File: src/rtl/bvh_leaf_writer_pkg.sv
// bvh_leaf_writer_pkg: shared record layout, sizes and FSM states for the leaf loader (RB set by BVH_LEAF_WRITER_AABB_EN)
package bvh_leaf_writer_pkg;
  localparam int BVH_LEAF_RECORD_WIDTH = 232;
  localparam int HDR_WIDTH = 16;
  localparam int MINX_LSB = 200;
  localparam int MINY_LSB = 168;
  localparam int MINZ_LSB = 136;
  localparam int MAXX_LSB = 104;
  localparam int MAXY_LSB = 72;
  localparam int MAXZ_LSB = 40;
  localparam int SPRIM_LSB = 8;
  localparam int NPRIM_LSB = 0;
`ifdef BVH_LEAF_WRITER_AABB_EN
  localparam int RB = 29;
`else
  localparam int RB = 5;
`endif
  localparam int ASM_W = RB * 8;
  typedef enum logic [2:0] {S_IDLE, S_HDR0, S_HDR1, S_DATA, S_DONE, S_ERR} lw_state_e;
endpackage

File: src/rtl/bvh_leaf_record_packer.sv
// bvh_leaf_record_packer: shifts MSB-first bytes into a record and flags the byte that completes it
module bvh_leaf_record_packer
  import bvh_leaf_writer_pkg::*;
(
  input  logic             clk,
  input  logic             reset,
  input  logic             clear,
  input  logic             accept,
  input  logic [7:0]       in_data,
  output logic             rec_valid,
  output logic [ASM_W-1:0] rec_data
);
  logic [ASM_W-1:0] asm_q;
  logic [15:0] bcnt;
  // rec_data is the record including the byte being accepted, so it is complete when rec_valid fires
  assign rec_data = {asm_q[ASM_W-9:0], in_data};
  assign rec_valid = accept && bcnt == 16'(RB - 1);
  // shift accepted bytes and wrap the byte counter at the record boundary
  always_ff @(posedge clk or posedge reset) begin
    if (reset) begin
      asm_q <= '0;
      bcnt <= '0;
    end else if (clear) begin
      bcnt <= '0;
    end else if (accept) begin
      asm_q <= rec_data;
      bcnt <= rec_valid ? 16'd0 : bcnt + 16'd1;
    end
  end
endmodule

File: src/rtl/bvh_leaf_writer.sv
// bvh_leaf_writer: loads leaf records from a host byte stream into leaf RAM (macro BVH_LEAF_WRITER_AABB_EN selects full AABB records)
module bvh_leaf_writer
  import bvh_leaf_writer_pkg::*;
#(
  parameter int ADDR_WIDTH = 10,
  parameter int DEPTH = 1024,
  parameter int MAX_PRIMS = 8
) (
  input  logic                             clk,
  input  logic                             reset,
  input  logic                             start,
  input  logic                             in_valid,
  input  logic [7:0]                       in_data,
  output logic                             in_ready,
  output logic                             wr_en,
  output logic [ADDR_WIDTH-1:0]            wr_addr,
  output logic [BVH_LEAF_RECORD_WIDTH-1:0] wr_data,
  output logic                             busy,
  output logic                             done,
  output logic                             error,
  output logic [HDR_WIDTH-1:0]             leaf_count
);
  localparam logic [HDR_WIDTH:0] DEP = (HDR_WIDTH + 1)'(DEPTH);
  localparam logic [7:0] MP = 8'(MAX_PRIMS);
  lw_state_e state_q, state_d;
  logic [7:0] hdr_lo;
  logic [HDR_WIDTH-1:0] rec_cnt, cnt;
  logic arm, acc, rec_valid, bad;
  logic [ASM_W-1:0] rec_data;
  assign busy = state_q == S_HDR0 || state_q == S_HDR1 || state_q == S_DATA;
  assign in_ready = busy;
  assign done = state_q == S_DONE;
  assign error = state_q == S_ERR;
  assign arm = start && (state_q == S_IDLE || state_q == S_DONE || state_q == S_ERR);
  assign acc = in_valid && in_ready;
  assign cnt = {in_data, hdr_lo};
  assign bad = in_data == 8'd0 || in_data > MP;
  bvh_leaf_record_packer u_packer (
    .clk(clk),
    .reset(reset),
    .clear(arm),
    .accept(acc && state_q == S_DATA),
    .in_data(in_data),
    .rec_valid(rec_valid),
    .rec_data(rec_data)
  );
  // state register
  always_ff @(posedge clk or posedge reset) begin
    if (reset) state_q <= S_IDLE;
    else state_q <= state_d;
  end
  // next state: header decode, primitive check and completion on the last scheduled write
  always_comb begin
    state_d = state_q;
    case (state_q)
      S_IDLE, S_DONE, S_ERR: if (start) state_d = S_HDR0;
      S_HDR0: if (in_valid) state_d = S_HDR1;
      S_HDR1: if (in_valid) state_d = cnt == '0 ? S_DONE : {1'b0, cnt} > DEP ? S_ERR : S_DATA;
      S_DATA: if (rec_valid) state_d = bad ? S_ERR : rec_cnt + 16'd1 == leaf_count ? S_DONE : S_DATA;
      default: state_d = S_IDLE;
    endcase
  end
  // header latch, record counter and the registered RAM write port
  always_ff @(posedge clk or posedge reset) begin
    if (reset) begin
      hdr_lo <= '0;
      leaf_count <= '0;
      rec_cnt <= '0;
      wr_en <= 1'b0;
      wr_addr <= '0;
      wr_data <= '0;
    end else begin
      wr_en <= 1'b0;
      if (arm) rec_cnt <= '0;
      if (state_q == S_HDR0 && in_valid) hdr_lo <= in_data;
      if (state_q == S_HDR1 && in_valid) leaf_count <= cnt;
      if (rec_valid && !bad) begin
        wr_en <= 1'b1;
        wr_data <= BVH_LEAF_RECORD_WIDTH'(rec_data);
        wr_addr <= rec_cnt[ADDR_WIDTH-1:0];
        rec_cnt <= rec_cnt + 16'd1;
      end
    end
  end
endmodule

File: config.mk
export PLATFORM = ihp-sg13g2
export DESIGN_NAME = bvh_leaf_writer
export DESIGN_NICKNAME = d
export VERILOG_FILES = /design/src/rtl/bvh_leaf_writer_pkg.sv /design/src/rtl/bvh_leaf_record_packer.sv /design/src/rtl/bvh_leaf_writer.sv
export SDC_FILE = /design/constraint.sdc
export NUM_CORES = 1
export LEC_CHECK = 0
export BUFFER_PORTS_ARGS = -buffer_cell sg13g2_buf_1
export CAP_MARGIN = 40
export CORE_MARGIN = 20
export CORE_UTILIZATION = 47
export DETAILED_ROUTE_END_ITERATION = 10
export GPL_ROUTABILITY_DRIVEN = 0
export HOLD_SLACK_MARGIN = 0.03
export PLACE_DENSITY = 0.9
export SYNTH_ARGS = -nofsm -noshare
export SYNTH_HDL_FRONTEND = slang
export SYNTH_SLANG_ARGS = --single-unit
File: constraint.sdc
create_clock -name clk -period 3.8 [get_ports clk]
set_input_delay 1.14 -clock clk [delete_from_list [all_inputs] [get_ports clk]]
set_output_delay 1.14 -clock clk [all_outputs]
set_load 0.005 [all_outputs]
# Word level (Yosys, flattened, before mapping)
# Index checks and enable logic that the tools add are counted.
[word_totals] register_bits=142 latchBits=0 mem_bits_rw=0 rom_bits=0 inputBits=12 output_inout_bits=263 wordCells=61 memories=0
[classes] n_addsub=2 mul=0 n_div=0 n_lt_le_gt_ge=2 n_eq_ne=11 n_shift=0 n_mux=15 bitwise=1 n_reduce_logical=21
[ops] cell="16-bit two-way mux" n=5
[ops] cell="16-bit by 1-bit adder with 16-bit output (second input constant)" n=2
[ops] cell="3-bit two-way mux" n=8
[ops] cell="16-bit == test" n=1
[ops] cell="16-bit by 3-bit == test with 1-bit output (second input constant)" n=1
[ops] cell="16-bit by 11-bit > comparator with 1-bit output (second input constant)" n=1
[ops] cell="16-bit logical NOT" n=1
[ops] cell="3-bit case mux with 4 select lines" n=1
[ops] cell="8-bit by 4-bit > comparator with 1-bit output (second input constant)" n=1
[ops] cell="8-bit logical NOT" n=1
[ops] cell="2-bit != test (second input constant)" n=4
[ops] cell="1-bit logical AND" n=7
[ops] cell="3-bit by 2-bit == test with 1-bit output (second input constant)" n=2
[ops] cell="3-bit == test (second input constant)" n=2
[ops] cell="1-bit logical OR" n=5
[ops] cell="4-bit AND reduction" n=1
[ops] cell="2-bit nonzero test" n=2
[ops] cell="3-bit by 1-bit == test with 1-bit output (second input constant)" n=1
[ops] cell="3-bit logical NOT" n=1
[ops] cell="3-bit OR reduction" n=1
[ops] cell="2-bit AND reduction" n=1
[ops] cell="1-bit logical NOT" n=1
[ops] cell="1-bit two-way mux" n=1
[ops] cell="1-bit NOT" n=1

# Logic depth before layout (Yosys ltp)
# Gate-level depths: netlist (run 1).
[logic_depth] word_depth=9 mapped_depth=12 ltp_nobuf=8

# Cells and area by module
# A second synthesis (run 1) with hierarchy kept.
[hier_totals] hier_cells=747 hier_area_um2=13373.8
[by_module_without_submodules] mod="bvh_leaf_writer" n_inst=1 cells_per_inst=580 area_each_um2=9637.9 seq_area_each_um2=4604.9
[by_module_without_submodules] mod="bvh_leaf_record_packer" n_inst=1 cells_per_inst=167 area_each_um2=3735.8 seq_area_each_um2=2351.5

# Least setup slack after synthesis (run 1)
# Ideal clock, no wire load.
[synth_timing] path_kind="input to register" from="input in_valid" to="register wr_data[10]" setup_ns=0.118 t_arrival_ns=2.054 required_ns=3.682 setup_slack_ns=1.628 cell_stages=8 n_path_buf=3 path_cell_list="nand2_1 -> nor3_2 -> nand4_1 -> or2_1 -> buf_4 -> buf_4 -> buf_4 -> mux2_1"
[synth_between] elab_chain_cells=4
[synth_lines] item="from (decl)" line="bvh_leaf_writer.sv:12" text="input logic in_valid,"
[synth_lines] item="1-bit logical AND" line="bvh_leaf_writer.sv:35" text="assign acc = in_valid && in_ready;"
[synth_lines] item="1-bit logical AND" line="bvh_leaf_writer.sv:42" text=".accept(acc && state_q == S_DATA),"
[synth_lines] item="1-bit logical AND" line="bvh_leaf_record_packer.sv:17" text="assign rec_valid = accept && bcnt == 16'(RB - 1);"
[synth_lines] item="1-bit logical AND" line="bvh_leaf_writer.sv:77" text="if (rec_valid && !bad) begin"
[synth_lines] item="to (signal assigned)" line="bvh_leaf_writer.sv:79" text="wr_data <= BVH_LEAF_RECORD_WIDTH'(rec_data);"
[synth_lines] item="to (decl)" line="bvh_leaf_writer.sv:17" text="output logic [BVH_LEAF_RECORD_WIDTH-1:0] wr_data,"
# No other way between the ends.
# A chain may end at the register's enable or synchronous reset.

# Final worst setup path (run 1)
[layout_timing] from="input in_valid" to="register wr_data[21]"
# Same word-level chain as after synthesis.

==> results of run 1 <==
## per-stage QoR
stage,total power (W),hold slack [ns],worst slack [ns],area [µm²]
2_1_floorplan,0.00312,0.263,0.0295,14900
3_3_place_gp,0.00326,0.278,0.867,13900
3_5_place_dp,0.00329,0.288,0.800,13900
4_1_cts,0.00507,0.296,1.18,15500
5_1_grt,0.00526,0.310,1.04,15500
6_report,0.00506,0.295,1.15,15500
## critical path: stages
cell,delay [ns]
buf_1,0.11
nand2_1,0.17
nor3_2,0.15
nand4_1,0.18
or2_1,0.22
buf_1,0.17
buf_1,0.18
buf_1,0.18
buf_1,0.21
mux2_1,0.17
## routing by layer
metal,part of all wire,wire [µm],track usage
Metal4,0.028,738,0.000402
Metal5,0,0,0
Metal3,0.45,11900,0.127
Metal2,0.52,13900,0.199
## cell usage after synthesis, drive strengths merged, types with 2 or more instances
cell	count	area, µm²
buf	236	1890
dfrbpq	142	6960
mux2	106	1920
nor2	44	327
o21ai	39	354
nand2	29	210
inv	19	109
xor2	18	261
nor3	17	169
nand3	14	127
xnor2	13	189
and2	12	109
nor4	12	163
a21oi	10	90.7
nand4	9	98.0
nor2b	8	72.6
a22oi	6	65.1
and4	5	72.6
nand2b	5	45.4
a21o	4	50.8
nand3b	4	50.8
a221oi	3	43.5
or2	3	27.2
or3	3	38.1
or4	2	29.0
## cells by family (layout without fill, tap and decap cells)
kind of cell | Yosys count | count (layout)
flip-flops | 142 | 142
buffers and inverters | 255 | 214
AO/OA/AOI/OAI | 62 | 62
other | 1 | 192
AND/OR/NAND/NOR | 168 | 168
multiplexers | 106 | 106
XOR/XNOR | 31 | 31
## state kept, by name, summed over array words and instances, names as in the netlist, 3 cells and up
name            cells
wr_data            40
u_packer.asm_q     32
leaf_count         16
rec_cnt            16
u_packer.bcnt      16
wr_addr            10
hdr_lo              8
state_q             3
## final timing paths
path                                   startpoint                             to  slack, ns  cells after the start
max in group asynchronous                   reset         wr_addr[0]$_DFFE_PP0P_       1.88                      5
setup reg to reg           rec_cnt[2]$_DFFE_PP0P_         state_q[0]$_DFFE_PP0P_       1.55                      7
hold / removal             wr_data[6]$_DFFE_PP0P_         wr_data[6]$_DFFE_PP0P_       0.29                      1
setup / recovery                         in_valid        wr_data[21]$_DFFE_PP0P_       1.15                     10
hold reg to reg            wr_data[6]$_DFFE_PP0P_         wr_data[6]$_DFFE_PP0P_       0.29                      1
min in group asynchronous                   reset  u_packer.asm_q[9]$_DFFE_PP0P_       1.13                      2
## power by group through the flow
| stage | sequential, W | clock, W | combinational (W) |
|---|---|---|---|
| 2_1_floorplan | 0.00260 | 0 | 0.000522 |
| 3_3_place_gp | 0.00267 | 0 | 0.000594 |
| 3_5_place_dp | 0.00268 | 0 | 0.000610 |
| 4_1_cts | 0.00266 | 0.00180 | 0.000617 |
| 5_1_grt | 0.00269 | 0.00188 | 0.000699 |
| 6_report | 0.00265 | 0.00178 | 0.000629 |
## layout make-up
cell class	count	area (µm²)
tie cells	192	1390
clock inverters	14	76.2
repair buffers	132	958
flip-flops and latches	142	6960
inverters	19	109
fillers	1424	12600
clock buffers	49	1500
multi-input cells	367	4530
==> results.md, run 1 <==
- Initial Utilization: 0.480
- Min Tclk post-route: 2.65 ns
- # H-tree levels: 5
- Number of global-route vias before repair: 5,235
- Sequential fraction of the synthesis area: 0.516
- Port bufs: 82
- Worst Skew: 0.0125 ns
- Setup TNS: 0 ns
- Synth cell types: 34
- # resized after CTS: 0
- DP HPWL: 21.1 mm
- Placed Instances: 852
- Worst-skew pair later-pin latency: 0.37 ns
- Deepest clock path buffer count: 3
- Die ar.: 0.0439 mm²
- Comb pwr share: 0.124
- Reg power frac: 0.524
- Power per cell area: 326 mW/mm²
- Critical path peak fanout: 8
- Largest family of logic cells by synthesized area: buffers and inverters
- Utilization after layout: 0.552
- Num tapcells: 0
- Row count: 44
- Clock Power Share: 0.352
- Die span in x: 209 µm
- Compound-Gate Fraction of Synth Area: 0.0448
- Max-fanout violation count: 1
- VDD IR max: 3480 µV
- Synth Instances: 765
- DRT iter0 DRCs: 342
- Fin. max-slew vios: 0
- I/O pin cnt: 275
- Inserted Diodes: 0
- Post-CTS Setup Repair Bufs: 0
- Most frequent cells in the layout: 192 x tielo, 142 x dfrbpq_1, 132 x buf_1, 106 x mux2_1, 42 x nor2_1
- CP endpoint kind: register
- Avg Inst Size Synth: 17.6 µm²
- Pre-Repair DR Iteration Count: 5
- WS Path Type: input port to register
- Max Cap Viol: 0
- Fin crit share: 0.697
- Yosys warning total: 1
- Average wire per standard cell: 29.0 µm
- Final hold vios: 0
- Sink Count: 142
- Die Ht: 209 µm
- Unrepaired setup endpoints after global routing: false
- CP required: 4.05 ns
- Leakage power: 893 nW
- First-pass GRT wire length: 39.6 mm
- Sw frac: 0.202
- Share of cells above drive strength 1: 0.0623
- Remaining DRCs: 0
- Vias: 4,979
- Commonest non-fill, non-tap cell in the layout: tielo
- CTS Buf Count: 49
- Cell internal pwr: 0.00404 W
- Post-DRT Antenna Nets: 0
- Xor-xnor portion of the synthesized cell area: 0.0333
- Slew @ Worst Pin: 0.547 ns
- Startpoint Class: input port
- Nets: 915
- NetSw: 0.00102 W
- Prevailing post-synth register cell: dfrbpq_1
- Crit path arrival time: 2.89 ns
- Area share of and/or/nand/nor cells after synthesis: 0.115
- Multiplexer share of the synthesized area: 0.143
- #FFs+latches synth: 142
- CTS tree: done
- Fmax: 378 MHz
- Final Setup Violations: 0
- Total core area: 0.0281 mm²
- Cell Area, Synth: 0.0135 mm²
- DRT Wirelength: 26.5 mm
- Final std cells w/o fill: 915
- Largest net degree at the start of global routing: 17
- GRT Overall Usage: 0.0796
- Status: finished with violations
- Worst-path clk slew: 0.02 ns
- Vias per cell: 5.44
- Post-CTS Hold Buffers: 0
- Failing checks: fanout limit
- Hold WC Path Type: register to register
- Area growth syn-to-layout: 15.1%
- Initial antenna violation count: 0
- Slew headroom: 0.782
- Root Buffer: buf_8
- Global route overflow: 0
(Power assumes the default switching activity.)
==> run 2, diff against run 1 <==
ABC_AREA = 1   (was unset)
CORE_UTILIZATION = 46   (was 47)
clock period = 2.15 ns   (was 3.8 ns; I/O delays follow)
==> results.md, run 2 <==
- Status: finished with violations
- Vias per cell: 5.14
- Synth cell count leaders: 216 x buf_1, 167 x nand2_1, 142 x dfrbpq_1
- CP required: 2.39 ns
- WS Path Type: register to register
- Total core area: 0.0272 mm²
- VDD IR max: 5730 µV
- Synth area leaders: dfrbpq_1 54%, buf_1 12%, nand2_1 9.4%
- Critical path peak fanout: 7
- Deepest clock path buffer count: 3
- Share of cells above drive strength 1: 0.0625
- Avg Inst Size Synth: 14.6 µm²
- Hold WC Path Type: register to register
- CTS Buf Count: 49
- Worst Slack Setup Final: 0.158 ns
- Crit path arrival time: 2.24 ns
- DP HPWL: 21.5 mm
- Largest net degree at the start of global routing: 17
- Max reg flops: 40
- Cell with the most instances after synthesis: buf_1
- Number of global-route vias before repair: 5,662
- Failing checks: fanout limit
- Die span in x: 207 µm
- DRT iter0 DRCs: 310
- # fillers: 1,437
- Biggest regs: wr_data (40), u_packer.asm_q (32)
- R2R cell count: 13
- Slew headroom: 0.904
- Nets: 1,072
- # resized after CTS: 0
- Prevailing post-synth register cell: dfrbpq_1
- Hold Path Sink: wr_data[7]$_DFFE_PP0P_
- Cell Area, Synth: 0.0129 mm²
- Startpoint Class: register
- Worst r2r dst: state_q[2]$_DFFE_PP0P_
- # H-tree levels: 5
- Initial Utilization: 0.474
- GRT Overall Usage: 0.0831
- CTS tree: done
- Worst-skew pair later-pin latency: 0.37 ns
- Pre-Repair DR Iteration Count: 4
- Row count: 43
- DRT Wirelength: 27.0 mm
- Largest Register: wr_data
- Share of the synthesized area in the top cell type: 0.541
- Max-fanout violation count: 1
- Die Ht: 207 µm
- Leakage power: 830 nW
- Worst-path clk slew: 0.03 ns
- Fin. max-slew vios: 0
- Die ar.: 0.0430 mm²
- Average wire per standard cell: 25.2 µm
- Post-DRT Antenna Nets: 0
- Synth Instances: 882
- Fmax: 502 MHz
- Slew @ Worst Pin: 0.240 ns
- I/O pin cnt: 275
- Reg2Reg Launch Point: rec_cnt[0]$_DFFE_PP0P_
- Synth cell types: 27
- Pre-CTS setup slack: 0.115 ns
- Reg area: 0.00696 mm²
- Fin crit share: 0.927
- Hold Slack: 0.271 ns
- #FFs+latches synth: 142
- Power per cell area: 566 mW/mm²
- Commonest non-fill, non-tap cell in the layout: tielo
- Num tapcells: 0
- Final hold vios: 0
- CP endpoint kind: register
- Inserted Diodes: 0
- Hold path cells: 1
- Initial antenna violation count: 0
- Final Setup Violations: 0
- Global route overflow: 0
- Min Tclk post-route: 1.99 ns
- Remaining DRCs: 0
- Port bufs: 82
- Area growth syn-to-layout: 19.3%
- Area of the multi-input gates: 0.00377 mm²
- Vias: 5,509
- Hold_sp: wr_data[7]$_DFFE_PP0P_
- Sequential fraction of the synthesis area: 0.541
- Sink Count: 142
- Max Cap Viol: 0
- R2R setup slack: 0.16 ns
- First-pass GRT wire length: 40.1 mm
- Most frequent cells in the layout: 192 x tielo, 167 x nand2_1, 149 x buf_1, 142 x dfrbpq_1, 113 x o21ai_1
- Worst Skew: 0.0104 ns
- Root Buffer: buf_8
- Yosys warning total: 1
- Synth area leader: dfrbpq_1
==> run 2: what timing repair did <==
action	in CTS	in global routing
hold buffers	0	0
endpoints found under the setup margin	0	3
setup buffers	0	3
==> run 2: worst max path at each step <==
stage | depth (start not counted) | slack [ns] | end | startpoint
final | 13 | 0.16 | state_q[2]$_DFFE_PP0P_ | rec_cnt[0]$_DFFE_PP0P_
after detailed placement | 9 | 0.11 | wr_addr[3]$_DFFE_PP0P_ | in_data[5]
after floorplan | 1 | 0.06 | hdr_lo[0]$_DFFE_PP0P_ | reset
after CTS | 12 | 0.19 | state_q[2]$_DFFE_PP0P_ | rec_cnt[0]$_DFFE_PP0P_
after global routing | 13 | -0.01 | state_q[2]$_DFFE_PP0P_ | rec_cnt[0]$_DFFE_PP0P_
after global placement | 9 | 0.19 | wr_addr[3]$_DFFE_PP0P_ | in_valid
==> run 2: cells by family (layout without fill, tap and decap cells) <==
logic type             count (synthesis)  after routing  share of synthesized area
buffers and inverters                311            310                      0.166
AND/OR/NAND/NOR                      277            277                      0.174
flip-flops                           142            142                      0.541
AO/OA/AOI/OAI                        130            130                     0.0929
XOR/XNOR                              13             13                     0.0147
multiplexers                           8              8                     0.0113
other                                  1            192                   0.000564
==> run 2: area by class of cell <==
class | instances | area share
clock inverters | 14 | 0.00496
multi-input cells | 428 | 0.246
inverters | 92 | 0.0327
clock buffers | 49 | 0.0980
flip-flops and latches | 142 | 0.453
repair buffers | 155 | 0.0747
tie cells | 192 | 0.0908
==> run 2: worst max-delay path: stages (launching register included) <==
cell and delay [ns]:
dfrbpq_1 0.26, nand2_2 0.10, nor3_2 0.10, nand4_1 0.19, nor3_2 0.17, nand4_1 0.15
buf_2 0.12, nor3_2 0.13, xnor2_1 0.17, xor2_1 0.17, nand3_1 0.15, nand2_2 0.05
nand2_2 0.05, a21oi_2 0.06
==> run 2: routing by layer <==
metal,wire length (µm),share of wire,vias to the layer above,GRT usage
Metal2,13900,0.51,2496,0.197
Metal4,572,0.021,0,0.000835
Metal5,0,0,-,0
Metal1,-,-,2892,-
Metal3,12600,0.47,121,0.141
==> run 2: stage by stage <==
step	std cells	setup TNS, ns	power, W	utilization	cell area [µm²]
floorplan	1073	0	0.00519	-	14300
global placement	1006	0	0.00545	0.506	13700
detailed placement	1006	0	0.00550	0.506	13700
CTS	1069	0	0.00870	0.565	15300
global route	1072	-0.0161	0.00904	0.565	15400
finish	1072	0	0.00869	0.565	15400
==> run 2: where the power goes <==
| part | total (W) | switching (W) | internal [W] |
|---|---|---|---|
| Clock | 0.00317 | 0.000947 | 0.00222 |
| Sequential | 0.00447 | 0.000219 | 0.00425 |
| Combinational | 0.00105 | 0.000696 | 0.000355 |
| Total | 0.00869 | 0.00186 | 0.00683 |
==> run 3, diff against run 2 <==
REMOVE_ABC_BUFFERS = 1   (was unset)
==> results.md, run 3 (synthesis results as in run 2) <==
- DRT iter0 DRCs: 391
- Num tapcells: 0
- Port bufs: 82
- Largest stage delay, worst path: 0.24 ns
- Biggest regs: wr_data (40), u_packer.asm_q (32)
- Critical path peak fanout: 5
- Slowest CP cell: nand4_1
- Max reg flops: 40
- WS Path Type: register to register
- Root Buffer: buf_8
- Sink Count: 142
- Vias: 5,587
- Largest Register: wr_data
- Post-DRT Antenna Nets: 0
- Nets: 1,075
- Unrepaired setup endpoints after global routing: false
- Hold Slack: 0.269 ns
- Worst Slack Setup Final: 0.174 ns
- Leakage power: 834 nW
- CTS tree: done
- Final hold vios: 0
- Worst Skew: 0.00698 ns
- Min Tclk post-route: 1.98 ns
- Total core area: 0.0272 mm²
- Deepest clock path buffer count: 3
- Slew @ Worst Pin: 0.321 ns
- Wire length on Metal2: 15.1 mm
- Worst-skew pair later-pin latency: 0.37 ns
- Remaining DRCs: 0
- Final Setup Violations: 0
- Area growth syn-to-layout: 19.7%
- VDD IR max: 6530 µV
- DP HPWL: 22.2 mm
- Worst-path clk slew: 0.03 ns
- Placed Instances: 1,007
- Share of cells above drive strength 1: 0.0660
- Fin. max-slew vios: 0
- Max-fanout violation count: 1
- Most frequent cells in the layout: 192 x tielo, 167 x nand2_1, 148 x buf_1, 141 x dfrbpq_1, 113 x o21ai_1
- Largest net degree at the start of global routing: 17
- CTS Buf Count: 49
- Fin crit share: 0.919
- First-pass GRT wire length: 42.2 mm
- Setup TNS: 0 ns
- Cell Chain, Critical Path: nand2_2 -> nor3_2 -> nand4_1 -> buf_2 -> nor3_2 -> nand4_1 -> nor3_2 -> xnor2_1 -> xor2_1 -> nand3_1 -> nand2_2 -> nand2_2 -> a21oi_2
- Initial antenna violation count: 0
- # H-tree levels: 5
- Status: finished with violations
- Commonest non-fill, non-tap cell in the layout: tielo
- Die span in x: 207 µm
- CP endpoint kind: register
- Critical path's top delay family: simple AND/OR/NAND/NOR gates
- Pre-CTS setup slack: 0.140 ns
- GRT Overall Usage: 0.0874
- Vias per cell: 5.20
- Inserted Diodes: 0
- Metal3 WL: 12.1 mm
- Metal4 WL post-DR: 1.07 mm
- Global route overflow: 0
- Final std cells w/o fill: 1,075
- Startpoint Class: register
- Utilization after layout: 0.567
- # fillers: 1,400
- Failing checks: fanout limit
- Row count: 43
- Number of global-route vias before repair: 5,745
- Hold WC Path Type: register to register
- CP Buf/Inv Count: 1
- DRT Wirelength: 28.3 mm
- Pre-Repair DR Iteration Count: 5
- Die Ht: 207 µm
- Power per cell area: 564 mW/mm²
- Initial Utilization: 0.474
- Fmax: 506 MHz
- Die ar.: 0.0430 mm²
- Crit path arrival time: 2.22 ns
- CP required: 2.40 ns
- Slew headroom: 0.872
- Max Cap Viol: 0
- I/O pin cnt: 275
- Average wire per standard cell: 26.3 µm
run 3: cell types whose count changed in the layout (fill, tap and decap cells not counted), sizes merged:
cell,change
buf,+3
run 3: final timing paths:
path	startpoint	end	slack, ns	depth (start not counted)
setup reg to reg	rec_cnt[1]$_DFFE_PP0P_	state_q[2]$_DFFE_PP0P_	0.17	13
hold / removal	wr_data[4]$_DFFE_PP0P_	wr_data[4]$_DFFE_PP0P_	0.27	1
setup / recovery	rec_cnt[1]$_DFFE_PP0P_	state_q[2]$_DFFE_PP0P_	0.17	13
hold reg to reg	wr_data[4]$_DFFE_PP0P_	wr_data[4]$_DFFE_PP0P_	0.27	1
min in group asynchronous	reset	u_packer.bcnt[9]$_DFFE_PP0P_	0.68	2
max in group asynchronous	reset	wr_data[33]$_DFFE_PP0P_	0.99	4
run 3: what timing repair did:
action / 4_1_cts / 5_1_grt
endpoints found under the setup margin: 0 / 3
gates resized for setup: 0 / 2
hold buffers: 0 / 0
setup buffers: 0 / 5
run 3: stage by stage:
| step | instance area (µm²) | power, W |
|---|---|---|
| finish | 15400 | 0.00870 |
| global route | 15400 | 0.00904 |
| CTS | 15400 | 0.00870 |
| detailed placement | 13800 | 0.00550 |
| global placement | 13800 | 0.00544 |
| floorplan | 12600 | 0.00512 |
run 3: cell type report:
cell class,count,area [µm²],area share
clock inverter,14,76.2,0.00495
clock buffer,49,1500,0.0976
timing repair buffer,158,1200,0.0779
sequential,142,6960,0.452
multi-input combinational,428,3770,0.245
inverter,92,501,0.0325
tie,192,1390,0.0905
run 3: per-layer routing:
metal / part of all wire / GRT usage / vias up
Metal5: 0.00078 / 0 / -
Metal3: 0.43 / 0.137 / 178
Metal4: 0.038 / 0.00459 / 6
Metal1: - / - / 2908
Metal2: 0.53 / 0.218 / 2495
run 3: power breakdown:
part / internal [W] / switching [W]
clock network: 0.00222 / 0.000945
logic: 0.000356 / 0.000702
registers: 0.00425 / 0.000217
